**src/rtl/alu_mc_if.sv**
```systemverilog
// Operand/result handshake bundle between register-read, the multi-cycle ALU and writeback.
interface alu_mc_if #(
  parameter int XLEN = 32
);
  logic            flush;
  logic            in_valid;
  logic            in_ready;
  logic [6:0]      funct7;
  logic [2:0]      funct3;
  logic            imm_sel;
  logic [XLEN-1:0] rs1_val;
  logic [XLEN-1:0] rs2_val;
  logic [XLEN-1:0] imm;
  logic            out_valid;
  logic            out_ready;
  logic [XLEN-1:0] result;
  logic            busy;

  modport master (
    output flush, in_valid, funct7, funct3, imm_sel, rs1_val, rs2_val, imm, out_ready,
    input  in_ready, out_valid, result, busy
  );

  modport slave (
    input  flush, in_valid, funct7, funct3, imm_sel, rs1_val, rs2_val, imm, out_ready,
    output in_ready, out_valid, result, busy
  );
endinterface

```
**src/rtl/alu_mc.sv**
```systemverilog
// Multi-cycle RV32I/M execute unit: single-cycle base ops, bit-serial multiply and
// restoring divide on magnitudes with a final sign fix-up.
module alu_mc #(
  parameter  int XLEN = 32,
  localparam int SHW  = $clog2(XLEN)
) (
  input logic     clk,
  input logic     rst_n,
  alu_mc_if.slave bus
);

  typedef enum logic [1:0] {S_IDLE, S_MUL, S_DIV, S_DONE} state_t;

  state_t            r_state;
  state_t            w_state_nxt;
  logic [SHW-1:0]    r_cnt;
  logic [2*XLEN-1:0] r_acc;
  logic [XLEN-1:0]   r_opb;
  logic [XLEN-1:0]   r_result;
  logic [2:0]        r_fn3;
  logic              r_neg;

  // ---------------- accept-time decode ----------------
  logic [XLEN-1:0] w_a, w_b, w_mag_a, w_mag_b, w_simple, w_special_res;
  logic [SHW-1:0]  w_shamt;
  logic            w_is_m, w_alt, w_accept;
  logic            w_a_signed, w_b_signed, w_sa, w_sb;
  logic            w_div0, w_ovf, w_special, w_iter;

  assign w_a      = bus.rs1_val;
  assign w_b      = bus.imm_sel ? bus.imm : bus.rs2_val;
  assign w_shamt  = w_b[SHW-1:0];
  assign w_is_m   = (bus.funct7 == 7'h01) && !bus.imm_sel;
  assign w_alt    = (bus.funct7 == 7'h20);
  assign w_accept = bus.in_valid && (r_state == S_IDLE) && !bus.flush;

  // Signedness of each operand per M-ext funct3 (MULHSU: A signed, B unsigned).
  assign w_a_signed = (bus.funct3 == 3'd0) || (bus.funct3 == 3'd1) || (bus.funct3 == 3'd2)
                   || (bus.funct3 == 3'd4) || (bus.funct3 == 3'd6);
  assign w_b_signed = (bus.funct3 == 3'd0) || (bus.funct3 == 3'd1)
                   || (bus.funct3 == 3'd4) || (bus.funct3 == 3'd6);
  assign w_sa       = w_a_signed && w_a[XLEN-1];
  assign w_sb       = w_b_signed && w_b[XLEN-1];
  assign w_mag_a    = w_sa ? -w_a : w_a;
  assign w_mag_b    = w_sb ? -w_b : w_b;

  assign w_div0    = (w_b == '0);
  assign w_ovf     = w_b_signed && (w_a == {1'b1, {(XLEN-1){1'b0}}}) && (w_b == '1);
  assign w_special = w_is_m && bus.funct3[2] && (w_div0 || w_ovf);
  assign w_iter    = w_is_m && !w_special;

  // funct3[1] distinguishes REM/REMU from DIV/DIVU.
  always_comb begin
    w_special_res = '0;
    if (w_div0) w_special_res = bus.funct3[1] ? w_a : '1;
    else        w_special_res = bus.funct3[1] ? '0  : w_a;
  end

  always_comb begin
    w_simple = '0;
    case (bus.funct3)
      3'd0:    w_simple = (w_alt && !bus.imm_sel) ? (w_a - w_b) : (w_a + w_b);
      3'd1:    w_simple = w_a << w_shamt;
      3'd2:    w_simple = {{(XLEN-1){1'b0}}, ($signed(w_a) < $signed(w_b))};
      3'd3:    w_simple = {{(XLEN-1){1'b0}}, (w_a < w_b)};
      3'd4:    w_simple = w_a ^ w_b;
      3'd5:    w_simple = w_alt ? XLEN'($signed(w_a) >>> w_shamt) : (w_a >> w_shamt);
      3'd6:    w_simple = w_a | w_b;
      default: w_simple = w_a & w_b;
    endcase
  end

  // ---------------- iteration datapath ----------------
  // Multiply: r_acc = {partial product, remaining multiplier bits}, shifted right each step.
  logic [XLEN:0]     w_mul_sum;
  logic [2*XLEN-1:0] w_mul_nxt, w_prod;
  logic [XLEN-1:0]   w_mul_res;

  assign w_mul_sum = {1'b0, r_acc[2*XLEN-1:XLEN]} + (r_acc[0] ? {1'b0, r_opb} : '0);
  assign w_mul_nxt = {w_mul_sum, r_acc[XLEN-1:1]};
  assign w_prod    = r_neg ? -w_mul_nxt : w_mul_nxt;
  assign w_mul_res = (r_fn3 == 3'd0) ? w_prod[XLEN-1:0] : w_prod[2*XLEN-1:XLEN];

  // Divide: r_acc = {remainder, dividend/quotient}, shifted left with a trial subtract.
  logic [XLEN:0]     w_div_trial;
  logic [XLEN-1:0]   w_div_diff, w_div_sel, w_div_res;
  logic              w_div_ge;
  logic [2*XLEN-1:0] w_div_nxt;

  assign w_div_trial = r_acc[2*XLEN-1:XLEN-1];
  assign w_div_ge    = (w_div_trial >= {1'b0, r_opb});
  assign w_div_diff  = w_div_trial[XLEN-1:0] - r_opb;
  assign w_div_nxt   = {(w_div_ge ? w_div_diff : w_div_trial[XLEN-1:0]),
                        r_acc[XLEN-2:0], w_div_ge};
  assign w_div_sel   = r_fn3[1] ? w_div_nxt[2*XLEN-1:XLEN] : w_div_nxt[XLEN-1:0];
  assign w_div_res   = r_neg ? -w_div_sel : w_div_sel;

  // ---------------- FSM ----------------
  // NOTE: every sequential process uses non-blocking assignments so all registers
  // update from the same pre-edge values; the datapath resets too, so no partial
  // result survives an asynchronous reset.
  always_ff @(posedge clk or negedge rst_n) begin
    if (!rst_n) r_state <= S_IDLE;
    else        r_state <= w_state_nxt;
  end

  always_comb begin
    w_state_nxt = r_state;
    if (bus.flush) begin
      w_state_nxt = S_IDLE;
    end else begin
      case (r_state)
        S_IDLE: if (bus.in_valid) begin
          if (w_iter) w_state_nxt = bus.funct3[2] ? S_DIV : S_MUL;
          else        w_state_nxt = S_DONE;
        end
        S_MUL, S_DIV: if (r_cnt == '0) w_state_nxt = S_DONE;
        S_DONE:       if (bus.out_ready) w_state_nxt = S_IDLE;
        default:      w_state_nxt = S_IDLE;
      endcase
    end
  end

  always_comb begin
    bus.in_ready  = (r_state == S_IDLE) && !bus.flush;
    bus.out_valid = (r_state == S_DONE);
    bus.busy      = (r_state != S_IDLE);
  end

  assign bus.result = r_result;

  always_ff @(posedge clk or negedge rst_n) begin
    if (!rst_n) begin
      r_cnt    <= '0;
      r_acc    <= '0;
      r_opb    <= '0;
      r_result <= '0;
      r_fn3    <= '0;
      r_neg    <= 1'b0;
    end else if (!bus.flush) begin
      if (w_accept) begin
        if (w_iter) begin
          r_cnt <= SHW'(XLEN-1);
          r_acc <= {{XLEN{1'b0}}, w_mag_a};
          r_opb <= w_mag_b;
          r_fn3 <= bus.funct3;
          r_neg <= (bus.funct3[2] && bus.funct3[1]) ? w_sa : (w_sa ^ w_sb);
        end else begin
          r_result <= w_is_m ? w_special_res : w_simple;
        end
      end else if (r_state == S_MUL || r_state == S_DIV) begin
        r_acc <= (r_state == S_MUL) ? w_mul_nxt : w_div_nxt;
        if (r_cnt == '0) r_result <= (r_state == S_MUL) ? w_mul_res : w_div_res;
        else             r_cnt    <= r_cnt - 1'b1;
      end
    end
  end

endmodule

```
**src/flat_wrapper.sv**
```systemverilog
// flat-port wrapper written by rule: the top's interface ports become plain ports
module alu_mc_flat 
#(
  parameter  int XLEN = 32,
  localparam int SHW  = $clog2(XLEN)
)
  (clk, rst_n, bus_flush, bus_in_valid, bus_funct7, bus_funct3, bus_imm_sel, bus_rs1_val, bus_rs2_val, bus_imm, bus_out_ready, bus_in_ready, bus_out_valid, bus_result, bus_busy);
  alu_mc_if #(.XLEN(XLEN)) bus_i ();
  input logic clk;
  input logic rst_n;
  input wire logic [$bits(bus_i.flush)-1:0] bus_flush;
  input wire logic [$bits(bus_i.in_valid)-1:0] bus_in_valid;
  input wire logic [$bits(bus_i.funct7)-1:0] bus_funct7;
  input wire logic [$bits(bus_i.funct3)-1:0] bus_funct3;
  input wire logic [$bits(bus_i.imm_sel)-1:0] bus_imm_sel;
  input wire logic [$bits(bus_i.rs1_val)-1:0] bus_rs1_val;
  input wire logic [$bits(bus_i.rs2_val)-1:0] bus_rs2_val;
  input wire logic [$bits(bus_i.imm)-1:0] bus_imm;
  input wire logic [$bits(bus_i.out_ready)-1:0] bus_out_ready;
  output wire logic [$bits(bus_i.in_ready)-1:0] bus_in_ready;
  output wire logic [$bits(bus_i.out_valid)-1:0] bus_out_valid;
  output wire logic [$bits(bus_i.result)-1:0] bus_result;
  output wire logic [$bits(bus_i.busy)-1:0] bus_busy;
  assign bus_i.flush = bus_flush;
  assign bus_i.in_valid = bus_in_valid;
  assign bus_i.funct7 = bus_funct7;
  assign bus_i.funct3 = bus_funct3;
  assign bus_i.imm_sel = bus_imm_sel;
  assign bus_i.rs1_val = bus_rs1_val;
  assign bus_i.rs2_val = bus_rs2_val;
  assign bus_i.imm = bus_imm;
  assign bus_i.out_ready = bus_out_ready;
  assign bus_in_ready = bus_i.in_ready;
  assign bus_out_valid = bus_i.out_valid;
  assign bus_result = bus_i.result;
  assign bus_busy = bus_i.busy;
  alu_mc #(.XLEN(XLEN)) u_core (.clk(clk), .rst_n(rst_n), .bus(bus_i));
endmodule
```
**config.mk**
```make
export PLATFORM = ihp-sg13g2
export DESIGN_NAME = alu_mc_flat
export DESIGN_NICKNAME = d
export VERILOG_FILES = /design/src/rtl/alu_mc_if.sv /design/src/rtl/alu_mc.sv /design/src/flat_wrapper.sv
export SDC_FILE = /design/constraint.sdc
export NUM_CORES = 1
export LEC_CHECK = 0
export BUFFER_PORTS_ARGS = -buffer_cell sg13g2_buf_2
export CELL_PAD_IN_SITES_DETAIL_PLACEMENT = 0
export CELL_PAD_IN_SITES_GLOBAL_PLACEMENT = 1
export CORE_UTILIZATION = 45
export CTS_BUF_LIST = sg13g2_buf_8
export DETAILED_ROUTE_END_ITERATION = 16
export GPL_TIMING_DRIVEN = 0
export PLACE_DENSITY_LB_ADDON = 0.1
export SLEW_MARGIN = 10
export SYNTH_ARGS = -nofsm -noshare
export SYNTH_HDL_FRONTEND = slang
export SYNTH_SLANG_ARGS = --single-unit
```
**constraint.sdc**
```tcl
create_clock -name clk -period 4.5 [get_ports clk]
set_input_delay 0.675 -clock clk [delete_from_list [all_inputs] [get_ports clk]]
set_output_delay 0.675 -clock clk [all_outputs]
set_load 0.02 [all_outputs]
```
==> reports/results.ini, run 1 <==
[critical_path]
cp_max_fo=8
cp-start-kind=register
slowest_delay_ns=0.26
cp-end-kind=register
slowest_stage=nand4_1
cp-startpoint=u_core.r_opb[1]
reg2reg_depth=32
crit_type=register to register
crit_end=u_core.bus.result[29]
crit_arrival_ns=4.86
r2r-end=u_core.bus.result[29]
required_ns=4.72
r2r_setup_slack_ns=-0.14
r2r-start=u_core.r_opb[1]
path_common_cell=a221oi_1

[final_layout]
fin_cells=4857
fin_area_um2=54900
fin_nets=4960
syn2layout_area_growth_pct=16.0
drive_gt1_share_pct=11.7
num_antenna_cells=0

[logic_synthesis]
synth_top_area_cell=dfrbpq_1
syn_area_per_cell_um2=11.4
yosys.cell_types.count=43
ys_warn_count=1
synth_area_leaders=dfrbpq_1, o21ai_1, nand2_1
synth_seq_cells=139
syn_area_um2=47400
synth.most_common_cell=nand2_1
synthCells=4159
yosys_most_used_dff=dfrbpq_1
synth.top_cells.by_count=nand2_1, o21ai_1, buf_1, a21oi_1, nor2_1
yosys.area.top_type_share_pct=14.4
yosysSeqAreaShare_pct=14.4
synth_nets=4271

[drt]
drt-metal2-wl_um=80800
vias_per_cell=7.27
vias=35300
wl_per_cell_um=40.7
first_pass_iters=8
metal3WireLength_um=80500
drt_iter0_markers=4185
drc_errors=0
drt.antenna.violating_nets=0
metal4_length_um=34200
finalWirelength_um=198000

[worst_hold_path]
hold_start=u_core.bus.result[20]
hp-class=register to register

[die]
ioPinCount=147
dieHeight_um=359
rows=85
die-area_um2=129000
nWellTaps=0
start_util_pct=45.5
core_um2=104000
die_width_um=359

[cts]
cts.sinks=139
clock_path_buffers=3
clkLatencyLatePin_ns=0.35
cts-root-buf=buf_8
cts_buffers=49
cts_hold_buf=0
path_clk_slew_ns=0.03
cts_tree=done
cts_max_level=5

[power_and_ir_drop]
p_switching_mw=4.62
p_int_mw=5.62
combPwrFrac_pct=64.4
leakage_nw=3340
clkPwrFrac_pct=12.6
powerDensity_nw_per_um2=186
p_sw_share_pct=45.1
seqPwrFrac_pct=23.0
ir_drop_uv=7580
power.total_mw=10.2

[place]
io_buffers=109
post_dp_cell_area_um2=50900
dp_hpwl_um=164000
dp.cells=4617
dp_slack_ns=-2.69
gp_congestion=0.692

[global_routing]
antenna_found_initial=0
grt_max_degree=17
grt_usage_pct=19.4
overflow=0
grt_pass1_wl_um=272000
grt_pass1_vias=31900

[sta]
fin_crit_ns=4.64
rsz0062_at_grt=true
maxSlewViolCount=0
timing.final.ws_setup_ns=-0.137
max_freq_mhz=216
fin_skew_ns=0.0176
hold_violations=0
min_period_over_period_pct=103
setup_viol=8
worst_pin_slew_ns=0.550
drv_fanout=1
slew_headroom_pct=78.1

[outcome]
violations=max-fanout violations, negative setup slack
status=finished with violations

[flow_run]
maxCapViolCount=0

## placed cells by master (no fill, tap or decap), drive strengths merged, types with 54 or more instances in the layout
master and n:
buf 1277, nand2 575, o21ai 543, a21oi 404
nor2 339, xnor2 242, nand3 155, dfrbpq 139
mux2 127, inv 121, nor3 107, a221oi 97
a21o 95, a22oi 80, xor2 79, nand2b 79
and2 73, nand4 54, nor2b 54
## what timing repair did
action                                  4_1_cts  5_1_grt
endpoints found under the setup margin      139      127
cloned                                        0        0
setup buffers                               123      104
resized for setup                           203      118
pin swaps                                    61      129
## critical path: cells and delay by family (launching register included)
family | cells | cell delay [ns]
AO/OA/AOI/OAI | 8 | 1.24
buffers and inverters | 10 | 1.10
flip-flops | 1 | 0.18
XOR/XNOR | 1 | 0.18
AND/OR/NAND/NOR | 13 | 1.83
## state kept, by name, indices dropped and copies added, names as in the netlist
register           count
u_core.r_cnt           5
u_core.r_state         2
u_core.r_opb          32
u_core.r_acc          64
u_core.r_fn3           3
u_core.bus.result     32
u_core.r_neg           1
## power by group through the flow
stage	clock network (mW)	logic (mW)	registers, mW
after floorplan	0	3.93	2.41
after global placement	0	5.73	2.37
after detailed placement	0	6.04	2.36
after CTS	1.28	6.35	2.35
after global routing	1.35	7.04	2.38
final	1.29	6.59	2.36
## logic make-up (layout without fill, tap and decap cells)
family,after synthesis,in the layout,share of synthesized area [%]
compound gates,1219,1219,25.6
xor+xnor,321,321,9.84
buf+inv,700,1398,14.3
flops,139,139,14.4
mux,148,148,6.56
simple gates,1632,1632,29.4
## cell type report
type                    count  area (um^2)
clock inverters            11         59.9
repair buffers            658         5970
inverters                 110          642
fillers                  6511        49200
clock buffers              49         1160
flip-flops and latches    139         6820
multi-input cells        3320        34200
plain buffers             570         6070
## per-layer routing
metal   part of all wire (%)  GRT usage [%]  vias up
Metal5                   1.0          0.189        -
Metal4                    17           6.35      282
Metal3                    41           28.7     2799
Metal2                    41           44.6    16500
Metal1                     -              -    15700
## stage by stage
step	hold slack [ns]	util (%)	TNS, ns
6_report	0.282	52.8	-0.713
5_1_grt	0.292	52.8	-4.63
4_1_cts	0.284	51.7	-0.0318
3_5_place_dp	0.277	48.9	-289.36
3_3_place_gp	0.272	46.4	-50.91
2_1_floorplan	0.264	-	0
## worst min path at each step
stage	endpoint	slack, ns	cells after the start
global placement	u_core.bus.result[9]	0.27	2
floorplan	u_core.r_cnt[4]	0.26	2
global route	u_core.bus.result[3]	0.29	2
CTS	u_core.bus.result[5]	0.28	2
detailed placement	u_core.bus.result[5]	0.28	2
finish	u_core.bus.result[20]	0.28	2
No activity file was read; power rests on OpenSTA's default activity.
==> run 2: changes to the inputs <==
- CTS_BUF_LIST: sg13g2_buf_8 -> unset
==> reports/results.ini, run 2 (synthesis results as in run 1) <==
[global_routing]
grt_pass1_wl_um=273000
overflow=0
antenna_found_initial=0
grt_max_degree=17
grt_usage_pct=19.5
grt_pass1_vias=32000

[cts]
cts_max_level=5
clkLatencyLatePin_ns=0.33
cts_buffers=49
cts.sinks=139
path_clk_slew_ns=0.02
clock_path_buffers=3
cts-root-buf=buf_16
cts_tree=done

[drt]
wl_per_cell_um=40.7
top_layer_used=Metal5
vias_per_cell=7.27
finalWirelength_um=198000
vias=35400
drt_iter0_markers=4345
metal4_length_um=33400
drt.antenna.violating_nets=0
drt-metal2-wl_um=82100
first_pass_iters=6
metal3WireLength_um=80700
drc_errors=0

[place]
dp_hpwl_um=164000
io_buffers=109
dp.cells=4617
gp_congestion=0.692
post_dp_cell_area_um2=50900

[worst_hold_path]
hp-class=register to register
min_path_cells=2
hold_start=u_core.bus.result[4]
hold_path_end=u_core.bus.result[4]

[die]
core_um2=104000
ioPinCount=147
start_util_pct=45.5
dieHeight_um=359
rows=85
die_width_um=359
die-area_um2=129000
nWellTaps=0

[critical_path]
r2r-start=u_core.r_acc[31]
reg2reg_depth=32
cp-start-kind=register
r2r_setup_slack_ns=-0.21
crit_type=register to register
crit_arrival_ns=4.88
r2r-end=u_core.bus.result[29]
path_common_cell=a221oi_1
required_ns=4.68
cp_max_fo=8
slowest_stage=a221oi_1
cp-end-kind=register
slowest_delay_ns=0.28

[flow_run]
maxCapViolCount=0

[power_and_ir_drop]
ir_drop_uv=7770
powerDensity_nw_per_um2=200
leakage_nw=3310

[final_layout]
fin_cells=4873
final_common_cell=buf_1
fin_area_um2=56300
syn2layout_area_growth_pct=18.9
drive_gt1_share_pct=11.8
final_cell_mix=buf_1, nand2_1, o21ai_1
fin_nets=4975
regMostFlops=u_core.r_acc
largest_register_ffs=64
postLayoutCoreUtil_pct=54.1

[sta]
fin_skew_ns=0.0386
timing.final.ws_setup_ns=-0.208
max_freq_mhz=212
maxSlewViolCount=0
rsz0062_at_grt=true
drv_fanout=1
slew_headroom_pct=78.2
setup_viol=9
hold_violations=0
worst_pin_slew_ns=0.548
fin_crit_ns=4.71
min_period_over_period_pct=105
fin_tns_setup_ns=-0.677

[outcome]
violations=max-fanout violations, negative setup slack
status=finished with violations

-- run 2: worst max-delay path by stage --
| stage | end | start | slack [ns] | depth (start not counted) |
|---|---|---|---|---|
| 2_1_floorplan | u_core.bus.result[26] | bus_imm_sel | 0.57 | 30 |
| 3_3_place_gp | u_core.bus.result[21] | bus_imm_sel | -0.65 | 19 |
| 3_5_place_dp | u_core.bus.result[21] | bus_imm_sel | -2.69 | 31 |
| 4_1_cts | u_core.bus.result[31] | u_core.r_acc[31] | -0.03 | 31 |
| 5_1_grt | u_core.bus.result[29] | u_core.r_opb[1] | -0.44 | 43 |
| 6_report | u_core.bus.result[29] | u_core.r_acc[31] | -0.21 | 32 |
-- run 2: critical path, delay by kind of cell (launching register included) --
kind                   cells  cell delay [ns]
XOR/XNOR                   1             0.17
flip-flops                 1             0.17
AO/OA/AOI/OAI              8             1.27
AND/OR/NAND/NOR           13             1.87
buffers and inverters     10             1.09
-- run 2: area by class of cell --
class                           count  area [um^2]
Antenna cell                        1         5.44
Buffer                            573         6180
Clock buffer                       49         2220
Clock inverter                     11         59.9
Fill cell                        6352        47800
Inverter                          110          644
Multi-Input combinational cell   3320        34200
Sequential cell                   139         6810
Timing Repair Buffer              670         6130
-- run 2: repair_timing --
item	CTS	global route
resized for setup	215	123
hold buffers	0	0
setup buffers	128	108
pin swaps	64	127
endpoints found under the setup margin	139	126
-- run 2: stage by stage --
step                      worst slack (ns)  power, mW  hold slack, ns
after floorplan                      0.570       6.35           0.264
after CTS                          -0.0342       10.9           0.282
after detailed placement             -2.69       8.40           0.277
after global routing                -0.443       11.8           0.290
final                               -0.208       11.2           0.280
after global placement              -0.646       8.10           0.272
-- run 2: routing by layer --
layer | global-route usage, % | up-vias
Metal1 | - | 15800
Metal2 | 44.9 | 16600
Metal3 | 28.6 | 2761
Metal4 | 6.35 | 273
Metal5 | 0.200 | -
-- run 2: where the power goes --
part           total, mW  internal, mW  switching (mW)
combinational       6.68          2.63            4.05
sequential          2.36          2.24           0.112
clock               2.20          1.58           0.612
==> run 3: changes to the inputs <==
- BUFFER_PORTS_ARGS: -buffer_cell sg13g2_buf_2 -> -buffer_cell sg13g2_buf_1
- CORE_UTILIZATION: 45 -> 49
==> reports/results.ini, run 3 (synthesis results as in run 1) <==
[final_layout]
fin_area_um2=56600
final_cell_mix=buf_1, nand2_1, o21ai_1
final_common_cell=buf_1
regMostFlops=u_core.r_acc
drive_gt1_share_pct=9.72
largest_register_ffs=64
fin_nets=5032
num_antenna_cells=0
syn2layout_area_growth_pct=19.6

[critical_path]
cp-end-kind=register
r2r-end=u_core.bus.result[9]
critPathBufInv=39
crit_type=register to register
r2r_setup_slack_ns=-0.35
required_ns=4.67
path_common_cell=buf_1
cp-start-kind=register
crit_arrival_ns=5.02
cp_max_fo=8
slowest_delay_ns=0.21
r2r-start=u_core.r_acc[31]
critPathTopFamily=buffers and inverters
slowest_stage=and4_1
reg2reg_depth=56

[sta]
max_freq_mhz=206
slew_headroom_pct=78.0
setup_viol=13
timing.final.ws_setup_ns=-0.352
drv_fanout=1
hold_violations=0
worst_pin_slew_ns=0.551
min_period_over_period_pct=108
rsz0062_at_grt=true
fin_crit_ns=4.85
fin_skew_ns=0.00880
maxSlewViolCount=0

[drt]
drt.antenna.violating_nets=0
metal3WireLength_um=74900
first_pass_iters=5
metal4_length_um=35600
drt-metal2-wl_um=77200
drt_iter0_markers=4453
wl_per_cell_um=38.3
vias_per_cell=7.24
drc_errors=0
vias=35700
finalWirelength_um=189000

[power_and_ir_drop]
powerDensity_nw_per_um2=197
leakage_nw=2700
p_int_mw=6.45
combPwrFrac_pct=59.4
power.total_mw=11.1
clkPwrFrac_pct=19.4
ir_drop_uv=11200
p_sw_share_pct=42.1
p_switching_mw=4.69
seqPwrFrac_pct=21.1

[die]
start_util_pct=49.8
nWellTaps=0
core_um2=95100
die_width_um=346
dieHeight_um=346
rows=81
ioPinCount=147
die-area_um2=120000

[cts]
cts-root-buf=buf_16
cts_buffers=49
cts_max_level=5
cts.sinks=139
clock_path_buffers=3
clkLatencyLatePin_ns=0.30
path_clk_slew_ns=0.02
cts_tree=done

[place]
io_buffers=109
post_dp_cell_area_um2=50700
dp_hpwl_um=155000
gp_congestion=0.648

[global_routing]
antenna_found_initial=1
grt_pass1_wl_um=261000
grt_max_degree=17
grt_usage_pct=19.6
grt_pass1_vias=31900
overflow=0

[worst_hold_path]
hp-class=register to register
min_path_cells=2
hold_path_end=u_core.bus.result[19]
hold_start=u_core.bus.result[19]

[outcome]
violations=max-fanout violations, negative setup slack
status=finished with violations

[flow_run]
maxCapViolCount=0

-- run 3: changes by cell type in the layout (fill, tap and decap cells not counted), moves of 4 or more --
cell / before / now
a21oi_2: 36 / 30
buf_1: 840 / 997
nand2_2: 12 / 21
a21oi_1: 368 / 374
buf_2: 237 / 132
nand2_1: 563 / 554
buf_16: 84 / 88
-- run 3: per-stage QoR --
stage                     TNS [ns]  hold slack, ns  util, %  setup WS [ns]  cells
after global routing         -7.32           0.287     59.6         -0.713   4929
after floorplan                  0           0.264        -          0.570   4159
after CTS                        0           0.280     57.7        0.00401   4814
after detailed placement   -301.84           0.274     53.3          -2.59   4615
after global placement      -36.49           0.271     50.6         -0.583   4268
final                        -2.36           0.280     59.6         -0.352   4929
-- run 3: repair_timing --
item | in CTS | in global routing
resized for setup | 195 | 156
endpoints found under the hold margin | 0 | 0
pin swaps | 60 | 107
setup buffers | 146 | 167
hold buffers | 0 | 0
setup endpoints to repair | 139 | 125
-- run 3: cell type report --
type | instances | area [um^2]
fillers | 5647 | 38400
multi-input cells | 3320 | 34200
flip-flops and latches | 139 | 6810
plain buffers | 575 | 6360
repair buffers | 725 | 6320
clock buffers | 49 | 2220
inverters | 110 | 640
clock inverters | 11 | 59.9
-- run 3: worst max-delay path by stage --
stage                     startpoint                    end  cells after the start
floorplan                bus_imm_sel  u_core.bus.result[26]                     30
global route        u_core.r_acc[31]   u_core.bus.result[9]                     56
detailed placement       bus_imm_sel  u_core.bus.result[25]                     32
finish              u_core.r_acc[31]   u_core.bus.result[9]                     56
CTS                      bus_imm_sel  u_core.bus.result[31]                     33
global placement         bus_imm_sel  u_core.bus.result[31]                     30
-- run 3: power groups by stage --
stage                     clock, mW  combinational (mW)  sequential, mW
after detailed placement          0                5.92            2.36
after global placement            0                5.60            2.37
after floorplan                   0                3.93            2.41
after global routing           2.23                7.03            2.38
after CTS                      2.16                6.22            2.35
final                          2.17                6.62            2.36
-- run 3: tightest hold or removal path: cells and delay by family (launching register included) --
kind | cells | cell delay (ns)
flip-flops | 1 | 0.17
AND/OR/NAND/NOR | 1 | 0.04
AO/OA/AOI/OAI | 1 | 0.04
-- run 3: per-layer routing --
metal / global-route usage (%) / vias up / share of wire [%]
Metal5: 0.0424 / - / 0.64
Metal4: 6.84 / 192 / 19
Metal3: 27.9 / 3075 / 40
Metal2: 46.0 / 16600 / 41
Metal1: - / 15900 / -
